$ cat config.mk
export PLATFORM = ihp-sg13g2
export DESIGN_NAME = alu_cmd_sequencer
export DESIGN_NICKNAME = d
export VERILOG_FILES = /design/src/rtl/alu_cmd_sequencer.sv
export SDC_FILE = /design/constraint.sdc
export NUM_CORES = 1
export LEC_CHECK = 0
export ABC_AREA = 1
export BUFFER_PORTS_ARGS = -buffer_cell sg13g2_buf_4
export CORE_AREA = 30 30 138 141
export DETAILED_ROUTE_END_ITERATION = 10
export DIE_AREA = 0 0 168 171
export GPL_TIMING_DRIVEN = 0
export PLACE_DENSITY = 0.69
export SLEW_MARGIN = 20
export SYNTH_ARGS = -nofsm -noshare
export SYNTH_HDL_FRONTEND = slang
export SYNTH_SLANG_ARGS = --single-unit
$ cat constraint.sdc
create_clock -name clk -period 1.2 [get_ports clk]
set_input_delay 0.12 -clock clk [delete_from_list [all_inputs] [get_ports clk]]
set_output_delay 0.12 -clock clk [all_outputs]
set_load 0.02 [all_outputs]
$ cat src/rtl/alu_cmd_sequencer.sv
// alu_cmd_sequencer: button/switch front-end that loads A, B and the opcode,
// holds them on the ALU for ALU_LAT cycles, then captures ALU_Out/CarryOut.
// Ports:
//   clk, rst            clock and asynchronous active-high reset
//   sw                  switch data used for A, B and the opcode
//   btn_load, btn_clear raw level buttons (synchronized in here)
//   ALU_Out, CarryOut   ALU result inputs
//   A, B, ALU_Sel       registered operands and opcode driven to the ALU
//   result, result_carry, result_valid  captured result for the display
//   op_count            completed-operation counter (wraps at 255)
//   state, busy         FSM state code and EXEC indicator for the LEDs
module alu_cmd_sequencer #(
    parameter int DATA_W  = 8,
    parameter int SEL_W   = 4,
    parameter int ALU_LAT = 1
) (
    input  logic              clk,
    input  logic              rst,
    input  logic [DATA_W-1:0] sw,
    input  logic              btn_load,
    input  logic              btn_clear,
    input  logic [DATA_W-1:0] ALU_Out,
    input  logic              CarryOut,
    output logic [DATA_W-1:0] A,
    output logic [DATA_W-1:0] B,
    output logic [SEL_W-1:0]  ALU_Sel,
    output logic [DATA_W-1:0] result,
    output logic              result_carry,
    output logic              result_valid,
    output logic [7:0]        op_count,
    output logic [2:0]        state,
    output logic              busy
);

    localparam logic [2:0] LOAD_A   = 3'd0;
    localparam logic [2:0] LOAD_B   = 3'd1;
    localparam logic [2:0] LOAD_SEL = 3'd2;
    localparam logic [2:0] EXEC     = 3'd3;
    localparam logic [2:0] DONE     = 3'd4;

    // Counter starts at ALU_LAT-1 so capture lands ALU_LAT edges after entry.
    localparam logic [3:0] WAIT_INIT = 4'(ALU_LAT - 1);

    logic ld_sync1_q, ld_sync1_d;
    logic ld_sync2_q, ld_sync2_d;
    logic ld_prev_q,  ld_prev_d;
    logic cl_sync1_q, cl_sync1_d;
    logic cl_sync2_q, cl_sync2_d;
    logic cl_prev_q,  cl_prev_d;

    logic [DATA_W-1:0] a_q, a_d;
    logic [DATA_W-1:0] b_q, b_d;
    logic [SEL_W-1:0]  sel_q, sel_d;
    logic [DATA_W-1:0] res_q, res_d;
    logic              carry_q, carry_d;
    logic              valid_q, valid_d;
    logic [7:0]        count_q, count_d;
    logic [2:0]        state_q, state_d;
    logic [3:0]        wait_q, wait_d;

    logic ld_pulse;
    logic cl_pulse;

    assign ld_pulse = ld_sync2_q & ~ld_prev_q;
    assign cl_pulse = cl_sync2_q & ~cl_prev_q;

    always_comb begin
        ld_sync1_d = btn_load;
        ld_sync2_d = ld_sync1_q;
        ld_prev_d  = ld_sync2_q;
        cl_sync1_d = btn_clear;
        cl_sync2_d = cl_sync1_q;
        cl_prev_d  = cl_sync2_q;
        a_d        = a_q;
        b_d        = b_q;
        sel_d      = sel_q;
        res_d      = res_q;
        carry_d    = carry_q;
        valid_d    = valid_q;
        count_d    = count_q;
        state_d    = state_q;
        wait_d     = wait_q;

        // Clear has priority; a coincident load pulse is simply lost.
        if (cl_pulse) begin
            a_d     = '0;
            b_d     = '0;
            sel_d   = '0;
            res_d   = '0;
            carry_d = 1'b0;
            valid_d = 1'b0;
            wait_d  = '0;
            state_d = LOAD_A;
        end else begin
            case (state_q)
                LOAD_A: begin
                    if (ld_pulse) begin
                        a_d     = sw;
                        valid_d = 1'b0;
                        state_d = LOAD_B;
                    end
                end
                LOAD_B: begin
                    if (ld_pulse) begin
                        b_d     = sw;
                        state_d = LOAD_SEL;
                    end
                end
                LOAD_SEL: begin
                    if (ld_pulse) begin
                        sel_d   = sw[SEL_W-1:0];
                        wait_d  = WAIT_INIT;
                        state_d = EXEC;
                    end
                end
                EXEC: begin
                    // Load pulses are ignored here rather than queued.
                    if (wait_q == 4'd0) begin
                        res_d   = ALU_Out;
                        carry_d = CarryOut;
                        valid_d = 1'b1;
                        count_d = count_q + 8'd1;
                        state_d = DONE;
                    end else begin
                        wait_d = wait_q - 4'd1;
                    end
                end
                DONE: begin
                    if (ld_pulse) begin
                        state_d = LOAD_A;
                    end
                end
                default: begin
                    state_d = LOAD_A;
                end
            endcase
        end
    end

    always_ff @(posedge clk or posedge rst) begin
        if (rst) begin
            ld_sync1_q <= 1'b0;
            ld_sync2_q <= 1'b0;
            ld_prev_q  <= 1'b0;
            cl_sync1_q <= 1'b0;
            cl_sync2_q <= 1'b0;
            cl_prev_q  <= 1'b0;
            a_q        <= '0;
            b_q        <= '0;
            sel_q      <= '0;
            res_q      <= '0;
            carry_q    <= 1'b0;
            valid_q    <= 1'b0;
            count_q    <= '0;
            state_q    <= LOAD_A;
            wait_q     <= '0;
        end else begin
            ld_sync1_q <= ld_sync1_d;
            ld_sync2_q <= ld_sync2_d;
            ld_prev_q  <= ld_prev_d;
            cl_sync1_q <= cl_sync1_d;
            cl_sync2_q <= cl_sync2_d;
            cl_prev_q  <= cl_prev_d;
            a_q        <= a_d;
            b_q        <= b_d;
            sel_q      <= sel_d;
            res_q      <= res_d;
            carry_q    <= carry_d;
            valid_q    <= valid_d;
            count_q    <= count_d;
            state_q    <= state_d;
            wait_q     <= wait_d;
        end
    end

    assign A            = a_q;
    assign B            = b_q;
    assign ALU_Sel      = sel_q;
    assign result       = res_q;
    assign result_carry = carry_q;
    assign result_valid = valid_q;
    assign op_count     = count_q;
    assign state        = state_q;
    assign busy         = (state_q == EXEC);

endmodule

==> results by group, run 1 <==
Layout
  – FF+latch area: approximately 0.0025 mm2
  – Share of layout cells above drive strength 1: 0.293
  – Antenna diode count: 0
  – Highest-count cells in the layout ignoring fill and taps: buf_4, dfrbpq_1, nand2_1
  – Layout overhead on the synthesized area: 32.6%
  – Nets@finish: 339
  – Combined area of the multi-input logic cells: approximately 0.0013 mm2
  – Most common cell after layout, fill and taps aside: buf_4
  – Number of fillers in the final layout: 715

Yosys
  – Number of distinct standard cells referenced by the synthesized netlist: 20
  – Simple-Gate Fraction of Synth Area: 0.196
  – Mux share of post-synthesis cell area: 0.0183
  – Cell area after synthesis: 0.00397 mm2
  – Share of the synthesized area in compound gates (AO/OA/AOI/OAI): 0.0791
  – Number of instances in the synthesized netlist: 223
  – Post-synthesis share of cell area spent on xor and xnor gates: 0.0219
  – Yosys Warn Count: 1
  – Mean post-synth cell area: 17.8 um2
  – Flop and latch count out of synthesis: 51
  – Largest family of logic cells by synthesized area: simple AND/OR/NAND/NOR gates
  – Synth Net Count: 244
  – Share of the yosys chip area belonging to registers: 0.630

Power
  – Peak supply drop: ~16000 uV
  – Static Leak: 439 nW
  – Final Power: 5.37 mW
  – P per Cell Area: 1020 mW/mm2

Floorplan
  – Initial cell density of the core: 0.337
  – Total number of tap cells: 0
  – Horizontal die dimension: about 170 um
  – Number of ports placed on the die boundary: 63
  – Area of the core: 0.0118 mm2
  – Die area: 0.0287 mm2
  – Cell row count: 29
  – Vertical extent of the die: 171 um

Global route
  – Total congestion overflow: 0
  – Global-route wire length before repair: 13.1 mm
  – Via count of the first global-routing pass: between 1500 and 2000
  – Antenna violations before repair: 0
  – Pin count of the biggest net entering global routing: 9
  – Global routing usage summed across all routing layers: 0.0421

Timing
  – Pins over their fanout limit: 0
  – Max-slew violations: 0
  – Worst Skew: 0.00494 ns
  – Total negative setup slack: 0 ns
  – RSZ-0062 raised after global routing: no
  – Final setup violation count: 0
  – Worst slack on hold paths: 0.0607 ns
  – Worst-Margin Slew: 0.252 ns
  – Period utilization: 0.916
  – Post-layout minimum cycle time: 1.10 ns
  – Max Freq: 0.910 GHz
  – Headroom to the max-slew limit: 0.899
  – Final hold violation count: 0

Setup path
  – Path type of the worst setup path: flip-flop to flip-flop
  – Type of element launching the critical path: flip-flop
  – Critical Path RT: 1.30 ns
  – Critical Path AT: 1.20 ns
  – Endpoint class of the critical path: flip-flop
  – Top fanout value on the critical path: 5

Clock tree
  – Clock Latency Late Sink: between 0.2 and 0.25 ns
  – # clock sinks: 51
  – Number of buffers created by CTS: 9
  – H-Tree Level Count: 3
  – Clock Path Buffers: 2
  – CTS tree: done
  – Clock Pin Slew Worst Setup and Hold Paths: around 0.050 ns
  – Clk Tree Root Cell: buf_4

Placement
  – Number of I/O port buffers: 62
  – Placer's final routability congestion estimate: between 0.5 and 0.6
  – Post-detail-place hpwl: 7.06 mm

Detailed routing
  – First-iteration detailed-routing DRC count: 44
  – Metal4 Routed Length: 67 um
  – Vias after detailed routing: 1750
  – Number of nets with antenna violations after detailed routing: 0
  – Routed wl Metal3: 3.90 mm
  – First drt pass iteration count: 4
  – Metal2 wire length: 4.69 mm
  – Highest metal layer with signal wires: Metal4
  – DR DRC count: 0
  – Final routed wirelength across all metal layers: 8.66 mm
  – Routed wire length per instance: 27.0 um
  – Vias per cell: 5.45

Status
  – Outcome: finished clean

Run
  – Max-cap check violation count: 0

Min path
  – Hold/Removal Path Class: input port to flip-flop
## worst paths after layout
kind,depth (start not counted),endpoint,from,slack [ns]
worst max-delay path,7,wait_q[1]$_DFFE_PP0P_,wait_q[0]$_DFFE_PP0P_,0.10
worst min-delay path,3,result[1]$_DFFE_PP0P_,ALU_Out[1],0.06
worst max register to register,7,wait_q[1]$_DFFE_PP0P_,wait_q[0]$_DFFE_PP0P_,0.10
worst min register to register,0,cl_prev_d$_DFF_PP0_,cl_sync1_q$_DFF_PP0_,0.20
max in group asynchronous,5,B[4]$_DFFE_PP0P_,rst,0.29
min in group asynchronous,3,wait_q[3]$_DFFE_PP0P_,rst,0.33
## area by class of cell
type	count	area share
Inverter	31	0.0338
Clock buffer	9	0.0248
Clock inverter	5	0.00517
Buffer	4	0.00862
Multi-Input combinational cell	137	0.241
Timing Repair Buffer	84	0.210
Sequential cell	51	0.476
## power by group
group | total [mW] | internal, mW | switching, mW
Clock | 0.653 | 0.289 | 0.364
Sequential | 3.17 | 2.94 | 0.229
Combinational | 1.55 | 0.752 | 0.800
## state kept, by name, summed over array words and instances, names as in the netlist
register	cells
state	3
result_carry	1
ld_prev_q	1
B	8
ALU_Sel	4
A	8
ld_prev_d	1
result	8
wait_q	4
result_valid	1
op_count	8
cl_prev_d	1
ld_sync1_q	1
cl_sync1_q	1
cl_prev_q	1
## synthesized netlist by cell type
cell type,n,share of area
a21oi_1,6,0.014
xnor2_1,4,0.015
nand2_2,1,0.0027
nand2_1,41,0.075
buf_1,3,0.0055
nor3_1,2,0.0046
xor2_1,2,0.0073
a21oi_2,1,0.0037
o21ai_1,27,0.062
inv_4,1,0.0027
mux2_1,4,0.018
nor2b_1,8,0.018
buf_8,1,0.0059
nor2_2,5,0.014
dfrbpq_1,51,0.63
nand2b_1,5,0.011
inv_1,30,0.041
nand4_1,3,0.0082
nand3_1,23,0.053
nor2_1,5,0.0091
## layer usage
| metal | GRT usage | vias up |
|---|---|---|
| Metal5 | 0 | - |
| Metal4 | 0 | 0 |
| Metal3 | 0.0700 | 14 |
| Metal2 | 0.102 | 783 |
| Metal1 | - | 953 |
## what timing repair did
| item | in CTS | in global routing |
|---|---|---|
| setup buffers | 4 | 0 |
| pin swaps | 2 | 1 |
| resized for setup | 7 | 9 |
| setup endpoints to repair | 21 | 16 |
| hold buffers | 2 | 0 |
| endpoints found under the hold margin | 2 | 0 |
## cells by family after synthesis
kind of cell / after synthesis
simple gates: 93
flops: 51
buf+inv: 35
compound gates: 34
xor+xnor: 6
mux: 4
## critical path, stage by stage, from the launching register on
cell and delay, ns:
dfrbpq_2 0.22, nor2_2 0.07, nand3_1 0.13, buf_2 0.12
buf_1 0.09, nand2_1 0.06, nand3_1 0.16, o21ai_1 0.12
## stage by stage
stage          utilization  cells  instance area [um2]  setup slack, ns
6_report             0.446    321                 5260            0.101
5_1_grt              0.446    321                 5260         0.000209
4_1_cts              0.444    321                 5230          0.00381
3_5_place_dp         0.423    301                 4990           -0.276
3_3_place_gp         0.413    285                 4870           0.0460
2_1_floorplan            -    223                 3970           0.0724
Power figures use the tool's default switching activity.
==> inputs of run 2 (changes only) <==
==> constraint.sdc (replaced) <==
create_clock -name clk -period 1.2 [get_ports clk]
set_input_delay 0.06 -clock clk [delete_from_list [all_inputs] [get_ports clk]]
set_output_delay 0.06 -clock clk [all_outputs]
set_load 0.02 [all_outputs]
==> results by group, run 2 (synthesis gave the netlist of run 1 again) <==
Status
  – Outcome: finished clean

Setup path
  – Worst path buffer plus inverter count: 4 (+2)
  – Path type of the worst setup path: flip-flop to flip-flop
  – Critical Path AT: 1.21 ns (about the same)
  – Crit-path leading delay family: simple AND/OR/NAND/NOR gates
  – Launch point of the critical path: wait_q[1]$_DFFE_PP0P_
  – Cell chain of the critical path: nor2_2, nand3_1, nor2_2, buf_8, inv_4, buf_8, buf_4, o21ai_1
  – Critical path's largest stage delay: 0.21 ns (about the same)
  – Critical-path top delay cell: dfrbpq_2
  – Start of the worst register-to-register path: wait_q[1]$_DFFE_PP0P_
  – Critical Path RT: 1.30 ns (about the same)
  – Top fanout value on the critical path: 8 (+3)
  – Endpoint class of the critical path: flip-flop
  – Type of element launching the critical path: flip-flop

Floorplan
  – Area of the core: 0.0118 mm2 (unchanged)
  – Total number of tap cells: 0 (unchanged)
  – Number of ports placed on the die boundary: 63 (unchanged)
  – Initial cell density of the core: 0.337 (unchanged)
  – Cell row count: 29 (unchanged)
  – Horizontal die dimension: 168 um (unchanged)
  – Die area: 0.0287 mm2 (unchanged)
  – Vertical extent of the die: 171 um (unchanged)

Detailed routing
  – Final routed wirelength across all metal layers: 8.74 mm (+0.95%)
  – Routed wire length per instance: 26.1 um (-3.3%)
  – Metal4 Routed Length: 52 um (-22%)
  – First drt pass iteration count: 4 (unchanged)
  – Vias per cell: 5.45 (about the same)
  – Routed wl Metal3: 3.95 mm (+1.4%)
  – DR DRC count: 0 (unchanged)
  – Metal2 wire length: 4.74 mm (+0.89%)
  – Vias after detailed routing: 1825 (+4.3%)
  – First-iteration detailed-routing DRC count: 57 (+30%)
  – Number of nets with antenna violations after detailed routing: 0 (unchanged)

Clock tree
  – H-Tree Level Count: 3 (unchanged)
  – Clock Pin Slew Worst Setup and Hold Paths: 0.05 ns (about the same)
  – # clock sinks: 51 (unchanged)
  – Number of buffers created by CTS: 9 (unchanged)
  – Clk Tree Root Cell: buf_4
  – CTS tree: done
  – Clock Path Buffers: 2 (unchanged)
  – Clock Latency Late Sink: 0.23 ns (about the same)

Placement
  – Number of instances in the placed design: 301 (unchanged)
  – Number of I/O port buffers: 62 (unchanged)
  – Post-detail-place hpwl: 6.95 mm (-1.6%)
  – Placer's final routability congestion estimate: 0.522 (-2.3%)
  – Placement Cell Area: 0.00498 mm2 (about the same)

Timing
  – Final setup violation count: 0 (unchanged)
  – Period utilization: 0.920 (+0.00477)
  – Worst Skew: 0.00308 ns (-0.00186 ns)
  – Post-layout minimum cycle time: 1.10 ns (+0.00573 ns)
  – Max Freq: 0.905 GHz (-0.52%)
  – Pins over their fanout limit: 0 (unchanged)
  – Headroom to the max-slew limit: 0.905 (+0.00587)
  – Max-slew violations: 0 (unchanged)
  – Worst-Margin Slew: 0.237 ns (-0.0147 ns)
  – Final hold violation count: 0 (unchanged)

Global route
  – Global routing usage summed across all routing layers: 0.0422 (+0.000137)
  – Total congestion overflow: 0 (unchanged)
  – Global-route wire length before repair: 13.2 mm (+0.21%)
  – Antenna violations before repair: 0 (unchanged)
  – Pin count of the biggest net entering global routing: 9 (unchanged)
  – Via count of the first global-routing pass: 1916 (-0.93%)

Power
  – Peak supply drop: 13900 uV (-13%)
  – P per Cell Area: 989 mW/mm2 (-3.2%)
  – Static Leak: 429 nW (-2.2%)

Layout
  – Layout overhead on the synthesized area: 37.7%
  – Final design utilization: 0.464 (+0.0174)
  – Most common cell after layout, fill and taps aside: buf_4
  – Antenna diode count: 0 (unchanged)
  – Number of standard cells in the final layout excluding fillers: 335 (+4.4%)
  – Highest-count cells in the layout ignoring fill and taps: buf_4, dfrbpq_1, nand2_1
  – Nets@finish: 353 (+4.1%)
  – Design area: 0.00546 mm2 (+3.9%)
  – Share of layout cells above drive strength 1: 0.278 (-0.0152)
  – Number of fillers in the final layout: 706 (-1.3%)

Run
  – Max-cap check violation count: 0 (unchanged)

Min path
  – Hold/Removal Path Class: input port to flip-flop
  – Launch instance of the worst min-delay path: sw[5]
## run 2: cell types whose count changed in the layout (fill, tap and decap cells not counted)
| cell | change |
|---|---|
| inv_2 | -1 |
| dlygate4sd3_1 | +11 |
| buf_1 | +3 |
| inv_1 | +1 |
| buf_4 | +1 |
| buf_2 | -1 |
## run 2: power by group
part,switching [mW],internal (mW)
registers,0.221,2.94
logic,0.816,0.782
clock network,0.356,0.289
## run 2: per-stage QoR
| step | power [mW] | hold WS [ns] | setup TNS [ns] | setup WS, ns |
|---|---|---|---|---|
| 2_1_floorplan | 3.90 | 0.0922 | 0 | 0.0398 |
| 3_3_place_gp | 4.64 | 0.152 | -19.42 | -0.392 |
| 3_5_place_dp | 4.70 | 0.152 | -2.25 | -0.253 |
| 4_1_cts | 5.42 | 0.00234 | 0 | 0.00977 |
| 5_1_grt | 5.69 | 0.00465 | -0.0418 | -0.0328 |
| 6_report | 5.40 | 0.0222 | 0 | 0.0955 |
## run 2: final timing paths
path                       slack (ns)  depth (start not counted)                     end
min                              0.02                          3        A[5]$_DFFE_PP0P_
min reg2reg                      0.20                          0     cl_prev_d$_DFF_PP0_
max reg2reg                       0.1                          8   result[5]$_DFFE_PP0P_
max in group asynchronous        0.34                          5  ALU_Sel[2]$_DFFE_PP0P_
min in group asynchronous        0.30                          3    state[1]$_DFFE_PP0P_
max                               0.1                          8   result[5]$_DFFE_PP0P_
## run 2: timing repair
item / CTS / global route
endpoints found under the setup margin: 21 / 17
hold buffers: 11 / 2
resized for setup: 7 / 8
cloned: 0 / 0
setup buffers: 3 / 4
pin swaps: 2 / 5
hold endpoints to repair: 11 / 2
## run 2: final cells by class
type                       count  area, um2  area share
multi-input combinational    137       1270       0.232
buffer                         4       45.4     0.00830
sequential                    51       2510       0.459
clock buffer                   9        131      0.0239
clock inverter                 5       27.2     0.00498
inverter                      31        176      0.0322
timing repair buffer          98       1310       0.240
## run 2: worst min-delay path: stages
cell	delay, ns
buf_4	0.06
nand2_1	0.05
o21ai_1	0.05
## run 2: routing by layer
metal / GRT usage / part of all wire / vias up
Metal2: 0.102 / 0.54 / 823
Metal4: 0 / 0.0059 / 0
Metal3: 0.0707 / 0.45 / 16
Metal1: - / - / 986
Metal5: 0 / 0 / -
